<file path="src/rtl/sc_game_pkg.sv">
// ----------------------------------------------------------------------------
// sc_game_pkg
// Shared definitions for the game-speed controller and its level timer.
// Holds the timer FSM state encoding, default datapath widths, the
// controller's tick periods (in 50 MHz clock cycles) and the level band
// boundaries used by the controller to pick those periods.
// ----------------------------------------------------------------------------
package sc_game_pkg;

  // Level timer operating states.
  typedef enum logic [1:0] {
    IDLE  = 2'd0,
    RUN   = 2'd1,
    PAUSE = 2'd2,
    DONE  = 2'd3
  } sc_timer_state_e;

  // Default datapath widths.
  localparam int TIMER_WIDTH_DEF = 32;
  localparam int LEVEL_WIDTH_DEF = 8;

  // Controller tick periods in clock cycles at 50 MHz.
  localparam logic [31:0] PERIOD_SLOW = 32'd17500000;  // 0.35 s
  localparam logic [31:0] PERIOD_MID  = 32'd15000000;  // 0.30 s
  localparam logic [31:0] PERIOD_FAST = 32'd12500000;  // 0.25 s

  // Level band boundaries shared with the controller.
  localparam int LEVEL_BAND_0 = 10;
  localparam int LEVEL_BAND_1 = 17;
  localparam int LEVEL_BAND_2 = 32;
  localparam int LEVEL_BAND_3 = 39;
  localparam int LEVEL_BAND_4 = 59;

endpackage

</file>
<file path="src/rtl/sc_downcounter.sv">
// ----------------------------------------------------------------------------
// sc_downcounter
// Loadable down-counter that stops at zero.
// Ports:
//   clk         in   clock
//   rst_n       in   synchronous active-low reset, clears the value
//   en          in   decrement enable (ignored once the value is zero)
//   load        in   load strobe, has priority over en
//   load_value  in   value captured on load
//   value       out  registered counter value
//   zero        out  high while the registered value is zero
// ----------------------------------------------------------------------------
module sc_downcounter
  import sc_game_pkg::*;
#(
  parameter int WIDTH = TIMER_WIDTH_DEF
) (
  input  logic             clk,
  input  logic             rst_n,
  input  logic             en,
  input  logic             load,
  input  logic [WIDTH-1:0] load_value,
  output logic [WIDTH-1:0] value,
  output logic             zero
);

  logic [WIDTH-1:0] value_r;

  // Counter register: load wins over decrement, never wraps below zero.
  always_ff @(posedge clk) begin
    if (!rst_n) begin
      value_r <= '0;
    end else if (load) begin
      value_r <= load_value;
    end else if (en && (value_r != '0)) begin
      value_r <= value_r - WIDTH'(1);
    end else begin
      value_r <= value_r;
    end
  end

  assign value = value_r;
  assign zero  = (value_r == '0);

endmodule

</file>
<file path="src/rtl/sc_level_timer.sv">
// ----------------------------------------------------------------------------
// sc_level_timer
// Timing responder for the game-speed controller. Counts down a reload
// period at 50 MHz, emits a one-cycle tick on every expiry and advances a
// level count every TICKS_PER_LEVEL ticks until LEVEL_MAX ends the run.
// Ports:
//   SC_LEVELTIMER_CLOCK_50      in   system clock, 50 MHz
//   SC_LEVELTIMER_RESET_InLow   in   synchronous active-low reset
//   SC_LEVELTIMER_START_InLow   in   start request (active-low, level)
//   SC_LEVELTIMER_PAUSE_InHigh  in   freeze counting while high
//   SC_LEVELTIMER_PERIOD_IN     in   reload period in clock cycles
//   SC_LEVELTIMER_LOAD_InHigh   in   reload strobe
//   SC_LEVELTIMER_TICK_OUT      out  one-cycle pulse per period expiry
//   SC_LEVELTIMER_LEVEL_OUT     out  current level
//   SC_LEVELTIMER_COUNT_OUT     out  current down-counter value
//   SC_LEVELTIMER_DONE_OUT      out  high once LEVEL_MAX is reached
//   SC_LEVELTIMER_BUSY_OUT      out  high in RUN or PAUSE
// All outputs are registered.
// ----------------------------------------------------------------------------
module sc_level_timer
  import sc_game_pkg::*;
#(
  parameter int TIMER_WIDTH     = TIMER_WIDTH_DEF,
  parameter int LEVEL_WIDTH     = LEVEL_WIDTH_DEF,
  parameter int TICKS_PER_LEVEL = 16,
  parameter int LEVEL_MAX       = 59
) (
  input  logic                   SC_LEVELTIMER_CLOCK_50,
  input  logic                   SC_LEVELTIMER_RESET_InLow,
  input  logic                   SC_LEVELTIMER_START_InLow,
  input  logic                   SC_LEVELTIMER_PAUSE_InHigh,
  input  logic [TIMER_WIDTH-1:0] SC_LEVELTIMER_PERIOD_IN,
  input  logic                   SC_LEVELTIMER_LOAD_InHigh,
  output logic                   SC_LEVELTIMER_TICK_OUT,
  output logic [LEVEL_WIDTH-1:0] SC_LEVELTIMER_LEVEL_OUT,
  output logic [TIMER_WIDTH-1:0] SC_LEVELTIMER_COUNT_OUT,
  output logic                   SC_LEVELTIMER_DONE_OUT,
  output logic                   SC_LEVELTIMER_BUSY_OUT
);

  // Tick-in-level counter needs at least one bit even for TICKS_PER_LEVEL=1.
  localparam int TCW = (TICKS_PER_LEVEL > 1) ? $clog2(TICKS_PER_LEVEL) : 1;
  localparam logic [TCW-1:0]         TPL_LAST  = TCW'(TICKS_PER_LEVEL - 1);
  localparam logic [LEVEL_WIDTH-1:0] LVL_MAX_C = LEVEL_WIDTH'(LEVEL_MAX);

  // Elaboration-time parameter sanity.
  if ((LEVEL_MAX >> LEVEL_WIDTH) != 0) begin : g_level_max_chk
    $error("sc_level_timer: LEVEL_MAX does not fit in LEVEL_WIDTH bits");
  end
  if (TICKS_PER_LEVEL < 1) begin : g_tpl_chk
    $error("sc_level_timer: TICKS_PER_LEVEL must be 1 or more");
  end

  // A zero period would never expire; treat it as one cycle.
  function automatic logic [TIMER_WIDTH-1:0] clamp_period(
    input logic [TIMER_WIDTH-1:0] p
  );
    if (p == '0) begin
      return TIMER_WIDTH'(1);
    end else begin
      return p;
    end
  endfunction

  sc_timer_state_e        state_r, state_nxt_s;
  logic [TIMER_WIDTH-1:0] period_r, period_nxt_s;
  logic [LEVEL_WIDTH-1:0] level_r, level_nxt_s;
  logic [TCW-1:0]         tcnt_r, tcnt_nxt_s;
  logic                   tick_r, tick_nxt_s;
  logic                   done_r, busy_r;
  logic [TIMER_WIDTH-1:0] new_period_s;
  logic                   cnt_load_s, cnt_en_s, cnt_zero_s;
  logic [TIMER_WIDTH-1:0] cnt_val_s, cnt_value_s;

  assign new_period_s = clamp_period(SC_LEVELTIMER_PERIOD_IN);

  sc_downcounter #(
    .WIDTH (TIMER_WIDTH)
  ) u_downcounter (
    .clk        (SC_LEVELTIMER_CLOCK_50),
    .rst_n      (SC_LEVELTIMER_RESET_InLow),
    .en         (cnt_en_s),
    .load       (cnt_load_s),
    .load_value (cnt_val_s),
    .value      (cnt_value_s),
    .zero       (cnt_zero_s)
  );

  // Next-state, counter control, tick and level decisions.
  always_comb begin
    state_nxt_s  = state_r;
    period_nxt_s = period_r;
    level_nxt_s  = level_r;
    tcnt_nxt_s   = tcnt_r;
    tick_nxt_s   = 1'b0;
    cnt_load_s   = 1'b0;
    cnt_en_s     = 1'b0;
    cnt_val_s    = period_r - TIMER_WIDTH'(1);

    case (state_r)
      IDLE: begin
        if (!SC_LEVELTIMER_START_InLow) begin
          state_nxt_s  = RUN;
          period_nxt_s = new_period_s;
          cnt_load_s   = 1'b1;
          cnt_val_s    = new_period_s - TIMER_WIDTH'(1);
          level_nxt_s  = '0;
          tcnt_nxt_s   = '0;
        end else begin
          state_nxt_s = IDLE;
        end
      end

      RUN: begin
        // A reload overrides the expiry reload value but not the tick.
        if (SC_LEVELTIMER_LOAD_InHigh) begin
          period_nxt_s = new_period_s;
          cnt_load_s   = 1'b1;
          cnt_val_s    = new_period_s - TIMER_WIDTH'(1);
        end else begin
          cnt_val_s = period_r - TIMER_WIDTH'(1);
        end

        // Pause outranks expiry on the cycle it is sampled.
        if (SC_LEVELTIMER_PAUSE_InHigh) begin
          state_nxt_s = PAUSE;
        end else if (cnt_zero_s) begin
          tick_nxt_s = 1'b1;
          cnt_load_s = 1'b1;
          if (tcnt_r == TPL_LAST) begin
            tcnt_nxt_s = '0;
            if (level_r != LVL_MAX_C) begin
              level_nxt_s = level_r + LEVEL_WIDTH'(1);
            end else begin
              level_nxt_s = level_r;
            end
            if ((level_r + LEVEL_WIDTH'(1)) == LVL_MAX_C) begin
              state_nxt_s = DONE;
            end else begin
              state_nxt_s = RUN;
            end
          end else begin
            tcnt_nxt_s = tcnt_r + TCW'(1);
          end
        end else begin
          cnt_en_s = 1'b1;
        end
      end

      PAUSE: begin
        if (SC_LEVELTIMER_LOAD_InHigh) begin
          period_nxt_s = new_period_s;
          cnt_load_s   = 1'b1;
          cnt_val_s    = new_period_s - TIMER_WIDTH'(1);
        end else begin
          cnt_load_s = 1'b0;
        end
        if (!SC_LEVELTIMER_PAUSE_InHigh) begin
          state_nxt_s = RUN;
        end else begin
          state_nxt_s = PAUSE;
        end
      end

      DONE: begin
        state_nxt_s = DONE;
      end

      default: begin
        state_nxt_s = IDLE;
      end
    endcase
  end

  // State, period, level and registered status outputs.
  always_ff @(posedge SC_LEVELTIMER_CLOCK_50) begin
    if (!SC_LEVELTIMER_RESET_InLow) begin
      state_r  <= IDLE;
      period_r <= '0;
      level_r  <= '0;
      tcnt_r   <= '0;
      tick_r   <= 1'b0;
      done_r   <= 1'b0;
      busy_r   <= 1'b0;
    end else begin
      state_r  <= state_nxt_s;
      period_r <= period_nxt_s;
      level_r  <= level_nxt_s;
      tcnt_r   <= tcnt_nxt_s;
      tick_r   <= tick_nxt_s;
      done_r   <= (state_nxt_s == DONE);
      busy_r   <= (state_nxt_s == RUN) || (state_nxt_s == PAUSE);
    end
  end

  assign SC_LEVELTIMER_TICK_OUT  = tick_r;
  assign SC_LEVELTIMER_LEVEL_OUT = level_r;
  assign SC_LEVELTIMER_COUNT_OUT = cnt_value_s;
  assign SC_LEVELTIMER_DONE_OUT  = done_r;
  assign SC_LEVELTIMER_BUSY_OUT  = busy_r;

endmodule
</file>
<file path="config.mk">
export PLATFORM = asap7
export DESIGN_NAME = sc_level_timer
export DESIGN_NICKNAME = d
export VERILOG_FILES = /design/src/rtl/sc_game_pkg.sv /design/src/rtl/sc_downcounter.sv /design/src/rtl/sc_level_timer.sv
export SDC_FILE = /design/constraint.sdc
export NUM_CORES = 1
export LEC_CHECK = 0
export BUFFER_PORTS_ARGS = -buffer_cell BUFx2_ASAP7_75t_R
export CORE_ASPECT_RATIO = 0.8
export CORE_UTILIZATION = 40
export CORNER = BC
export DETAILED_ROUTE_END_ITERATION = 8
export PLACE_DENSITY_LB_ADDON = 0.25
export SLEW_MARGIN = 10
export SYNTH_ARGS = -nofsm -noshare
export SYNTH_HDL_FRONTEND = slang
export SYNTH_SLANG_ARGS = --single-unit
</file>
<file path="constraint.sdc">
# times in ps, capacitances in fF
create_clock -name SC_LEVELTIMER_CLOCK_50 -period 360 [get_ports SC_LEVELTIMER_CLOCK_50]
set_input_delay 18 -clock SC_LEVELTIMER_CLOCK_50 [delete_from_list [all_inputs] [get_ports SC_LEVELTIMER_CLOCK_50]]
set_output_delay 18 -clock SC_LEVELTIMER_CLOCK_50 [all_outputs]
set_load 0.5 [all_outputs]
</file>
Yosys cells after proc, flatten, opt, wreduce, memory -nomap -nowiden
Index checks and enable logic that the tools add are counted.

word-level totals
  output and inout port bits = 43
  input port bits = 37
  logic and storage cells = 80
  flip-flop bits (word level) = 81

operators by class
  bitwise operators = 2
  add/subtract/negate cells = 5
  reductions and logical operators = 14
  mux-type cells = 36
  equal/unequal tests = 15

operators by type and width
  operator                                                                 count
  32-bit two-way mux                                                       7
  32-bit case mux with 2 select lines                                      2
  32-bit by 1-bit subtractor with 32-bit output, second input constant     3
  32-bit zero test                                                         2
  8-bit two-way mux                                                        5
  32-bit nonzero test                                                      1
  4-bit two-way mux                                                        4
  8-bit case mux with 2 select lines                                       1
  2-bit two-way mux                                                        5
  2-bit inequality test, second input constant                             5
  1-bit two-way mux                                                        9
  8-bit by 1-bit adder with 8-bit output, second input constant            1
  2-bit == test, second input constant                                     4
  8-bit by 6-bit == test with 1-bit output, second input constant          1
  8-bit by 6-bit inequality test with 1-bit output, second input constant  1
  2-bit case mux with 4 select lines                                       1
  4-bit case mux with 2 select lines                                       1
  6-bit AND reduction                                                      1
  2-bit nonzero test                                                       3
  4-bit by 1-bit adder with 4-bit output, second input constant            1
  2-bit by 1-bit == test with 1-bit output, second input constant          2
  4-bit == test, second input constant                                     1
  4-bit AND reduction                                                      1
  1-bit case mux with 3 select lines                                       1
  other kinds (8)                                                          9

Longest topological paths before layout
Gate-level depths: netlist of the first run.

  depth in word-level cells = 9
  mapped depth = 10
  gate-level depth less buffers = 7

Hierarchy
From an unflattened synthesis of the first run, not the netlist that was laid out.

second synthesis, totals
  cells, all modules = 770
  area total of the unflattened synthesis = 93.968 µm²

modules (own cells, without submodules)
  module          cells each  sequential area each (µm²)  area an instance (µm²)  times used
  sc_level_timer  464         14.288                      57.110                  1
  sc_downcounter  306         9.331                       36.858                  1

Least setup slack after synthesis of the first run
OpenSTA, ideal clock, no wires.

  kind = register to register
  start point = register period_r[11]
  end point = register u_downcounter.value_r[26] (netlist: u_downcounter.value[26])
  slack = 97.2 ps
  library setup time = 15.4 ps
  period minus slack after synthesis = 262.8 ps
  stages on the path, launching flop included = 9
  required time = 344.6 ps
  path buffers = 1
  data arrival time = 247.5 ps
  path through = DFFHQNx1 > AND4x1 > AND4x1 > BUFx2 > AND5x1 > AND3x1 > XNOR2x2 > AO221x1 > AND4x2

between the ends
  cells in the longest elaborated chain, start to end = 4
  elaborated cells between the ends (all ways) = 5
  classes of those cells = add/sub (1); mux (4)

ends and longest elaborated chain
  element                                            line                                                                 source
  from (decl)                                        sc_level_timer.sv:66                                                 logic [TIMER_WIDTH-1:0] period_r, period_nxt_s;
  from (signal assigned)                             sc_level_timer.sv:187                                                period_r <= period_nxt_s;
  32-bit by 1-bit subtractor with 32-bit output (*)  sc_level_timer.sv:98, sc_level_timer.sv:121
  32-bit two-way mux, on equally long branches       sc_level_timer.sv:102, sc_level_timer.sv:116, sc_level_timer.sv:151
  32-bit case mux with 2 select lines (*)            sc_level_timer.sv:100                                                case (state_r)
  32-bit two-way mux (*)                             sc_downcounter.sv:33                                                 end else if (load) begin
  to (signal assigned)                               sc_downcounter.sv:34                                                 value_r <= load_value;
  to (signal assigned)                               sc_downcounter.sv:36                                                 value_r <= value_r - WIDTH'(1);
  to (signal assigned)                               sc_downcounter.sv:38                                                 value_r <= value_r;
  to (decl)                                          sc_downcounter.sv:27                                                 logic [WIDTH-1:0] value_r;

Every way passes the cells marked *; elsewhere a longest branch is shown, timed or not.
A chain may end at the register's enable or synchronous reset.

Worst setup path in the final report of the first run
  start point = register u_downcounter.value_r[1] (netlist: u_downcounter.value[1])
  end point = register level_r[5] (netlist: SC_LEVELTIMER_LEVEL_OUT[5])

between the ends
  cells in the longest elaborated chain, start to end = 3

ends and longest elaborated chain
  element                          line                   source
  32-bit zero test                 sc_downcounter.sv:43   assign zero = (value_r == '0);
  2-bit inequality test (no line)  n/a
  6-bit AND reduction (no line)    n/a
  to (signal assigned)             sc_level_timer.sv:188  level_r <= level_nxt_s;
  to (decl)                        sc_level_timer.sv:67   logic [LEVEL_WIDTH-1:0] level_r, level_nxt_s;

Every way passes these cells.

==> results of run 1 <==
layer usage:
metal  track usage  share of wire
M2           0.242           0.42
M3           0.172           0.45
M4          0.0312           0.12
M5          0.0171          0.019
M6               0              0
M7               0              0
cells in the mapped netlist (2+ instances only):
| cell | instances | area [sq um] |
|---|---|---|
| AND5x1 | 11 | 1.28 |
| OR3x1 | 22 | 1.92 |
| BUFx3 | 4 | 0.350 |
| AO221x1 | 12 | 1.75 |
| BUFx2 | 37 | 2.70 |
| AND2x2 | 35 | 3.06 |
| DFFHQNx1 | 81 | 23.6 |
| INVx1 | 56 | 2.45 |
| OR4x1 | 19 | 1.94 |
| NAND3x1 | 2 | 0.321 |
| OAI21x1 | 8 | 0.933 |
| OR5x1 | 11 | 1.28 |
| AND4x1 | 27 | 2.76 |
| BUFx6f | 3 | 0.437 |
| AOI211x1 | 2 | 0.350 |
| OA21x2 | 60 | 6.12 |
| XOR2x2 | 2 | 0.321 |
| AO22x1 | 6 | 0.787 |
| AO222x2 | 2 | 0.350 |
| AO21x1 | 28 | 2.45 |
| NOR2x1 | 17 | 1.49 |
| AO32x1 | 8 | 0.933 |
| OAI22x1 | 3 | 0.437 |
| AOI21x1 | 17 | 1.98 |
| XNOR2x2 | 63 | 10.1 |
| OA211x2 | 46 | 5.37 |
| OR2x2 | 9 | 0.787 |
| AND3x1 | 43 | 3.76 |
| NAND2x1 | 52 | 4.55 |
worst paths after layout:
path                                             from                                 endpoint  slack, ps  cells past startpoint
setup / recovery  u_downcounter.value[1]$_SDFFE_PN0P_  SC_LEVELTIMER_LEVEL_OUT[5]$_SDFFE_PN0P_         53                      7
hold / removal              SC_LEVELTIMER_START_InLow        SC_LEVELTIMER_BUSY_OUT$_SDFF_PN0_          2                      4
hold reg to reg                tcnt_r[3]$_SDFFE_PN0P_                   tcnt_r[3]$_SDFFE_PN0P_         52                      2
setup reg to reg  u_downcounter.value[1]$_SDFFE_PN0P_  SC_LEVELTIMER_LEVEL_OUT[5]$_SDFFE_PN0P_         53                      7
critical path, cell delays in order (launching register included):
cell and delay [ps]:
DFFHQNx1 56, AND5x2 38, AND3x1 44, AND4x1 46, AO22x1 50, AND3x1 24
XNOR2x2 21, AND2x2 14
where the power goes:
part,total (W),leakage [nW],internal (W),switching (W)
clock,0.000210,1.09,0.0000865,0.000124
combinational,0.000462,47.0,0.000248,0.000214
sequential,0.000451,13.1,0.000396,0.0000550
state kept, by name, summed over array words and instances (netlist names):
name / cells
SC_LEVELTIMER_BUSY_OUT: 1
SC_LEVELTIMER_DONE_OUT: 1
SC_LEVELTIMER_LEVEL_OUT: 8
SC_LEVELTIMER_TICK_OUT: 1
period_r: 32
state_r: 2
tcnt_r: 4
u_downcounter.value: 32
final cells by class:
type	count	area, sq um
fillers	1079	116
flip-flops and latches	81	23.6
well taps	96	2.80
clock inverters	2	0.146
repair buffers	118	8.75
multi-input cells	513	56.5
clock buffers	14	1.37
inverters	56	2.45
stage by stage:
step           setup slack (ps)  power (W)  utilization
4_1_cts                    55.4    0.00112        0.451
5_1_grt                    46.1    0.00116        0.451
2_1_floorplan              97.2   0.000835            -
3_3_place_gp               57.5   0.000911        0.433
3_5_place_dp               53.1   0.000913        0.433
6_report                   53.4    0.00112        0.451
what timing repair did:
item,CTS,global route
hold endpoints to repair,33,1
setup buffers,0,0
hold buffers,32,1
endpoints found under the setup margin,0,0
cells by family after synthesis:
kind of cell	after synthesis	synth area share
AOI/OAI and AO/OA	195	0.256
xor gates and xnor gates	66	0.123
buffers and inverters	101	0.0702
DFF	81	0.274
and+or+nand+nor	252	0.277
==> impl_metrics.py, run 1 <==
metrics = {
    "status": {
        "status": "finished clean",
    },
    "synth": {
        "synth-main-ff-cell": "DFFHQNx1",
        "ys_warn_count": 1,
        "synth_nets": 732,
        "syn_inst": 695,
        "synth_area_sq_um": 86.2,
        "syn_area_per_cell_sq_um": 0.124,
        "synth-seq-cells": 81,
        "ys_seq_area_frac": 0.274,
        "ys_types": 38,
        "async_flop_share": 0,
    },
    "sta": {
        "rsz0062_at_grt": "false",
        "whs_ps": 1.92,
        "fin_crit_sh": 0.852,
        "fin_crit_ps": 307,
        "tightest_slew_ps": 153,
        "drv_slew": 0,
        "fmax_mhz": 3260,
        "setup_violations": 0,
        "final-hold-violation-count": 0,
        "slew_headroom": 0.521,
        "fin_skew_ps": 3.34,
        "tns_ps": 0,
    },
    "worst_setup_path": {
        "critPathLaunchType": "register",
        "critPathArrivalTime_ps": 348,
        "path_max_fanout": 12,
        "worstSetupPathType": "register to register",
        "critPathRequiredTime_ps": 401,
        "endpoint_kind": "register",
    },
    "final_layout": {
        "final_cell_count_no_fill": 880,
        "antennaDiodeCount": 0,
        "final_cell_mix": "115 x BUFx2, 81 x DFFHQNx1, 63 x XNOR2x2",
        "fin_area_sq_um": 95.6,
        "layout_commonest_cell": "BUFx2",
        "nets": 816,
        "syn2layout_area_growth_pct": 11.0,
        "layout-drive-gt1-share": 0.454,
    },
    "drt": {
        "wl_microns": 2200,
        "route.detailed.drc": 0,
        "wl_per_cell_microns": 2.50,
        "initialDrtViolationCount": 235,
        "via_count": 7201,
        "wl_m4_microns": 254,
        "via_per_inst": 8.18,
        "first_pass_iters": 4,
        "drt-m2-wl_microns": 919,
        "antenna_left": 0,
        "routed-wl-m3_microns": 987,
    },
    "place": {
        "dpl_cell_area_sq_um": 91.7,
        "port_buffers": 79,
        "gp_congestion": 0.626,
        "place_inst": 831,
        "dp_hpwl_microns": 1640,
    },
    "clocking": {
        "h-tree-depth": 3,
        "clkLatencyLatePin_ps": 50,
        "cts_resized": 0,
        "cts_tree": "done",
        "cts.sinks": 81,
        "clockBufferDepth": 2,
        "root_buffer": "BUFx4",
        "cts_made_buffers": 9,
        "path_clk_slew_ps": 19,
    },
    "grt": {
        "grt_pass1_wl_microns": 3390,
        "grt_pass1_vias": 6335,
        "grt_remaining_overflow": 0,
        "grt_usage": 0.0948,
        "grt_max_degree": 45,
    },
    "min_path": {
        "hold_class": "input pin to register",
    },
    "floorplanning": {
        "core_sq_um": 212,
        "num_rows": 48,
        "die_y_microns": 15.1,
        "dieArea_sq_um": 279,
        "initial_core_util": 0.406,
        "dieWidth_microns": 18.4,
        "io_pins": 80,
    },
    "pwr": {
        "p_per_area_nw_per_um2": 11800,
        "p_leak_nw": 61.2,
        "vdd_ir_drop_max_mv": 4.45,
    },
    "flow_run": {
        "max-cap-violations": 0,
    },
}
No activity file was read; power rests on OpenSTA's default activity.
==> run 2: changes to the inputs <==
--- a/config.mk
+++ b/config.mk
@@ -5,6 +5,7 @@
 export SDC_FILE = /design/constraint.sdc
 export NUM_CORES = 1
 export LEC_CHECK = 0
+export ABC_AREA = 1
 export BUFFER_PORTS_ARGS = -buffer_cell BUFx2_ASAP7_75t_R
 export CORE_ASPECT_RATIO = 0.8
 export CORE_UTILIZATION = 40
==> impl_metrics.py, run 2 <==
metrics = {
    "status": {
        "status": "finished clean",
    },
    "sta": {
        "tns_ps": 0,
        "slew_headroom": 0.617,
        "fin_crit_sh": 0.808,
        "setup_violations": 0,
        "fmax_mhz": 3440,
        "rsz0062_at_grt": "false",
        "tightest_slew_ps": 123,
        "final-hold-violation-count": 0,
        "drv_slew": 0,
        "fin_skew_ps": 3.37,
        "fin_crit_ps": 291,
    },
    "clocking": {
        "h-tree-depth": 3,
        "cts_tree": "done",
        "clockBufferDepth": 2,
        "cts_made_buffers": 9,
        "path_clk_slew_ps": 21,
        "cts.sinks": 81,
        "clkLatencyLatePin_ps": 50,
        "root_buffer": "BUFx4",
        "postCtsSetupRepairBufs": 0,
    },
    "final_layout": {
        "multiInputGateArea_sq_um": 67.1,
        "syn2layout_area_growth_pct": 12.0,
        "seqCellArea_sq_um": 23.6,
        "nets": 1024,
        "antennaDiodeCount": 0,
        "nFillCells": 1309,
        "layout-drive-gt1-share": 0.306,
        "final_cell_mix": "115 x INVx1, 115 x BUFx2, 109 x NAND2x1",
    },
    "grt": {
        "grt_remaining_overflow": 0,
        "grt_pass1_wl_microns": 3710,
        "grt_max_degree": 54,
        "grt_pass1_vias": 6871,
        "grt_usage": 0.0925,
    },
    "pwr": {
        "internal_power_w": 0.000810,
        "vdd_ir_drop_max_mv": 3.92,
        "power.switching_w": 0.000547,
        "power_frac_clock": 0.195,
        "seqPwrFrac": 0.341,
        "totalPowerFinal_w": 0.00136,
        "p_per_area_nw_per_um2": 12300,
        "switching_share": 0.403,
        "p_comb_frac": 0.464,
        "p_leak_nw": 67.4,
    },
    "synth": {
        "synth-main-ff-cell": "DFFHQNx1",
        "synth_area_sq_um": 98.7,
        "syn_area_per_cell_sq_um": 0.112,
        "syn_inst": 883,
        "yosys.area.top_type_share": 0.239,
        "ys_seq_area_frac": 0.239,
        "yosys-top-cells-count": "115 x INVx1, 109 x NAND2x1, 86 x NOR2x1, 82 x AO21x1, 81 x DFFHQNx1",
        "synth-seq-cells": 81,
        "synth_area_leaders": "DFFHQNx1 24%, NAND2x1 9.7%, AOI21x1 9.2%",
        "ys_types": 36,
        "yosys.cell_count.top_type": "INVx1",
        "synth_top_area_cell": "DFFHQNx1",
        "synth_nets": 920,
        "async_flop_share": 0,
        "ys_warn_count": 1,
    },
    "drt": {
        "wl_per_cell_microns": 2.18,
        "via_per_inst": 7.14,
        "via_count": 7815,
        "wl_m4_microns": 215,
        "initialDrtViolationCount": 154,
        "antenna_left": 0,
        "wl_microns": 2380,
        "route.detailed.drc": 0,
        "drt-m2-wl_microns": 1140,
        "routed-wl-m3_microns": 992,
        "topRoutingLayerUsed": "M5",
        "first_pass_iters": 3,
    },
    "place": {
        "dp_hpwl_microns": 1840,
        "gp_congestion": 0.598,
        "port_buffers": 79,
    },
    "worst_setup_path": {
        "critPathLaunchType": "register",
        "r2r_setup_slack_ps": 69,
        "worstSetupPathType": "register to register",
        "endpoint_kind": "register",
        "critPathRequiredTime_ps": 401,
        "critPathArrivalTime_ps": 332,
        "path_max_fanout": 48,
    },
    "floorplanning": {
        "dieArea_sq_um": 314,
        "initial_core_util": 0.410,
        "dieWidth_microns": 19.6,
        "die_y_microns": 16.0,
        "io_pins": 80,
        "num_rows": 51,
        "core_sq_um": 241,
    },
    "flow_run": {
        "max-cap-violations": 0,
    },
    "min_path": {
        "hold_class": "input pin to register",
    },
}
==> run 2: kinds of logic after synthesis <==
group | Yosys count | synth area share
XOR/XNOR | 34 | 0.0553
AO/OA/AOI/OAI | 279 | 0.302
AND/OR/NAND/NOR | 337 | 0.322
buffers and inverters | 152 | 0.0813
flip-flops | 81 | 0.239
==> run 2: worst paths after layout <==
kind	from	cells past startpoint	endpoint
worst max-delay path	state_r[0]$_SDFF_PN0_	10	u_downcounter.value[27]$_SDFFE_PN0P_
worst min-delay path	SC_LEVELTIMER_PERIOD_IN[19]	4	period_r[19]$_SDFFE_PN0P_
worst max register to register	state_r[0]$_SDFF_PN0_	10	u_downcounter.value[27]$_SDFFE_PN0P_
worst min register to register	period_r[22]$_SDFFE_PN0P_	1	period_r[22]$_SDFFE_PN0P_
==> run 2: final cells by class <==
cell class / instances / share of cell area
Clock buffer: 13 / 0.0154
Timing Repair Buffer: 125 / 0.0859
Inverter: 120 / 0.0487
Tap cell: 102 / 0.0269
Multi-Input combinational cell: 650 / 0.606
Sequential cell: 81 / 0.214
Clock inverter: 3 / 0.00303
==> run 2: critical path, cell delays in order (launching register included) <==
cell	delay, ps
DFFHQNx1	54
XOR2x2	32
NAND2x1	23
AND2x2	24
INVx1	15
BUFx6f	21
AND2x2	35
AND3x1	15
NOR2x1	9
NAND2x1	8
AOI21x1	9
==> run 2: routing by layer <==
| metal | up-vias | GRT usage |
|---|---|---|
| M1 | 3143 | - |
| M2 | 4208 | 0.261 |
| M3 | 413 | 0.156 |
| M4 | 51 | 0.0205 |
| M5 | 0 | 0.0156 |
| M6 | 0 | 0 |
| M7 | - | 0 |
==> run 2: stage by stage <==
step / utilization / instances / hold slack [ps] / area (sq um) / setup slack (ps)
final: 0.459 / 1094 / 1.53 / 111 / 69.2
after detailed placement: 0.440 / 1042 / 38.4 / 106 / 77.8
after global routing: 0.459 / 1094 / 1.17 / 111 / 66.9
after global placement: 0.440 / 1042 / 37.8 / 106 / 80.8
after floorplan: - / 883 / 19.0 / 98.7 / 98.3
after CTS: 0.459 / 1094 / 0.704 / 111 / 79.9
==> run 2: power by group through the flow <==
stage          logic, W  registers [W]  clock network [W]
2_1_floorplan  0.000524       0.000469                  0
3_3_place_gp   0.000620       0.000476                  0
5_1_grt        0.000660       0.000467           0.000275
4_1_cts        0.000631       0.000462           0.000265
6_report       0.000630       0.000463           0.000264
3_5_place_dp   0.000621       0.000476                  0
==> run 2: repair_timing <==
item	4_1_cts	5_1_grt
resized for setup	0	0
hold buffers	36	0
endpoints found under the hold margin	32	0
==> run 3: changes to the inputs <==
--- a/config.mk
+++ b/config.mk
@@ -5,7 +5,7 @@
 export SDC_FILE = /design/constraint.sdc
 export NUM_CORES = 1
 export LEC_CHECK = 0
-export ABC_AREA = 1
+export ABC_AREA = 0
 export BUFFER_PORTS_ARGS = -buffer_cell BUFx2_ASAP7_75t_R
 export CORE_ASPECT_RATIO = 0.8
 export CORE_UTILIZATION = 40
==> constraint.sdc (replaced) <==
# times in ps, capacitances in fF
create_clock -name SC_LEVELTIMER_CLOCK_50 -period 290 [get_ports SC_LEVELTIMER_CLOCK_50]
set_input_delay 14.5 -clock SC_LEVELTIMER_CLOCK_50 [delete_from_list [all_inputs] [get_ports SC_LEVELTIMER_CLOCK_50]]
set_output_delay 14.5 -clock SC_LEVELTIMER_CLOCK_50 [all_outputs]
set_load 0.5 [all_outputs]
==> impl_metrics.py, run 3 (synthesis results as in run 1) <==
metrics = {
    "floorplanning": {
        "core_sq_um": 212,
        "dieWidth_microns": 18.4,
        "io_pins": 80,
        "initial_core_util": 0.406,
        "dieArea_sq_um": 279,
        "die_y_microns": 15.1,
        "num_rows": 48,
    },
    "clocking": {
        "cts_made_buffers": 9,
        "cts_tree": "done",
        "path_clk_slew_ps": 18,
        "postCtsHoldBufs": 57,
        "clockBufferDepth": 2,
        "cts_resized": 0,
        "cts.sinks": 81,
        "postCtsSetupRepairBufs": 0,
        "root_buffer": "BUFx4",
        "clkLatencyLatePin_ps": 50,
        "h-tree-depth": 3,
    },
    "min_path": {
        "min_from": "SC_LEVELTIMER_PERIOD_IN[28]",
        "hold_depth": 3,
        "hold_class": "input pin to register",
        "min_to": "period_r[28]$_SDFFE_PN0P_",
    },
    "worst_setup_path": {
        "critPathBufInv": 0,
        "path_max_fanout": 13,
        "worstSetupPathType": "register to register",
        "critPathArrivalTime_ps": 317,
        "critPathRequiredTime_ps": 332,
        "r2r-end": "u_downcounter.value[4]$_SDFFE_PN0P_",
        "r2r_setup_slack_ps": 15,
        "r2r-start": "u_downcounter.value[3]$_SDFFE_PN0P_",
        "slowest_stage": "AND4x1",
        "critPathLaunchType": "register",
        "ff2ff_path_depth": 7,
        "max_stage_delay_ps": 53,
        "critPathTopFamily": "simple AND/OR/NAND/NOR gates",
        "endpoint_kind": "register",
        "path_depth": 7,
        "crit_chain": "AND5x2 -> AND3x1 -> AND3x1 -> AND4x1 -> AO221x1 -> OA21x2 -> OA21x2",
    },
    "grt": {
        "grt_usage": 0.0964,
        "grt_max_degree": 53,
        "grt_remaining_overflow": 0,
        "grt_pass1_vias": 6619,
        "grt_pass1_wl_microns": 3440,
    },
    "place": {
        "place_inst": 856,
        "dp_hpwl_microns": 1670,
        "gp_congestion": 0.579,
        "port_buffers": 79,
    },
    "final_layout": {
        "final_cell_count_no_fill": 928,
        "post-route-util": 0.471,
        "syn2layout_area_growth_pct": 15.9,
        "nets": 866,
        "nFillCells": 1099,
        "layout-drive-gt1-share": 0.486,
        "layout_commonest_cell": "BUFx2",
        "final_cell_mix": "138 x BUFx2, 81 x DFFHQNx1, 63 x XNOR2x2",
        "antennaDiodeCount": 0,
    },
    "pwr": {
        "p_per_area_nw_per_um2": 14500,
        "vdd_ir_drop_max_mv": 4.89,
        "p_leak_nw": 65.2,
        "totalPowerFinal_w": 0.00144,
    },
    "drt": {
        "via_per_inst": 7.91,
        "routed-wl-m3_microns": 1030,
        "initialDrtViolationCount": 116,
        "wl_m4_microns": 245,
        "via_count": 7336,
        "route.detailed.drc": 0,
        "drt-m2-wl_microns": 921,
        "antenna_left": 0,
        "wl_microns": 2240,
        "wl_per_cell_microns": 2.42,
        "first_pass_iters": 4,
    },
    "sta": {
        "fin_crit_sh": 0.947,
        "slew_headroom": 0.599,
        "drv_slew": 0,
        "rsz0062_at_grt": "false",
        "fin_skew_ps": 3.87,
        "tightest_slew_ps": 128,
        "tns_ps": 0,
        "setup_violations": 0,
        "fmax_mhz": 3640,
        "final-hold-violation-count": 0,
        "fin_crit_ps": 275,
    },
    "flow_run": {
        "max-cap-violations": 0,
    },
    "status": {
        "status": "finished clean",
    },
}
## run 3: cell count changes in the layout (fill, tap and decap cells not counted), sizes merged, moves of 13 or more
cell,delta
XNOR2,+63
BUF,+42
NOR2,-70
AO21,-54
INV,-65
AOI21,-61
AND2,-13
OAI21,-35
OR3,+20
OA211,+35
NAND2,-62
XOR2,-31
## run 3: layout make-up
| cell class | count | area, sq um | area share |
|---|---|---|---|
| Clock buffer | 12 | 1.46 | 0.0146 |
| Sequential cell | 81 | 23.6 | 0.237 |
| Tap cell | 96 | 2.80 | 0.0280 |
| Clock inverter | 2 | 0.146 | 0.00146 |
| Inverter | 56 | 2.45 | 0.0245 |
| Timing Repair Buffer | 168 | 12.9 | 0.129 |
| Multi-Input combinational cell | 513 | 56.5 | 0.566 |
## run 3: layer usage
layer	part of all wire	up-vias	GRT usage
M7	0	-	0
M6	0	0	0
M5	0.020	0	0.0186
M4	0.11	63	0.0340
M3	0.46	488	0.181
M2	0.41	4000	0.236
M1	-	2785	-
## run 3: worst max-delay path by stage
stage,endpoint,from,slack (ps)
floorplan,u_downcounter.value[26]$_SDFFE_PN0P_,period_r[11]$_SDFFE_PN0P_,27
global placement,u_downcounter.value[17]$_SDFFE_PN0P_,u_downcounter.value[3]$_SDFFE_PN0P_,21
detailed placement,u_downcounter.value[17]$_SDFFE_PN0P_,u_downcounter.value[3]$_SDFFE_PN0P_,15
CTS,u_downcounter.value[17]$_SDFFE_PN0P_,u_downcounter.value[3]$_SDFFE_PN0P_,18
global route,u_downcounter.value[6]$_SDFFE_PN0P_,u_downcounter.value[3]$_SDFFE_PN0P_,12
finish,u_downcounter.value[4]$_SDFFE_PN0P_,u_downcounter.value[3]$_SDFFE_PN0P_,15
## run 3: through the flow
step           hold WS (ps)  cell area, sq um  worst slack, ps
2_1_floorplan          17.7              86.2             27.2
4_1_cts               0.212              99.8             18.5
3_3_place_gp           39.8              94.0             20.9
6_report               2.32              99.9             15.3
3_5_place_dp           39.8              94.0             15.5
5_1_grt               0.267              99.9             12.3
## run 3: worst min-delay path, stage by stage
cell and delay (ps):
BUFx2 11, BUFx2 16, OA211x2 22
## run 3: report_power, final
part           total [W]  leakage, nW  internal (W)  switching (W)
clock network   0.000279         1.28      0.000128       0.000151
registers       0.000548         13.1      0.000492      0.0000560
logic           0.000616         50.9      0.000331       0.000285
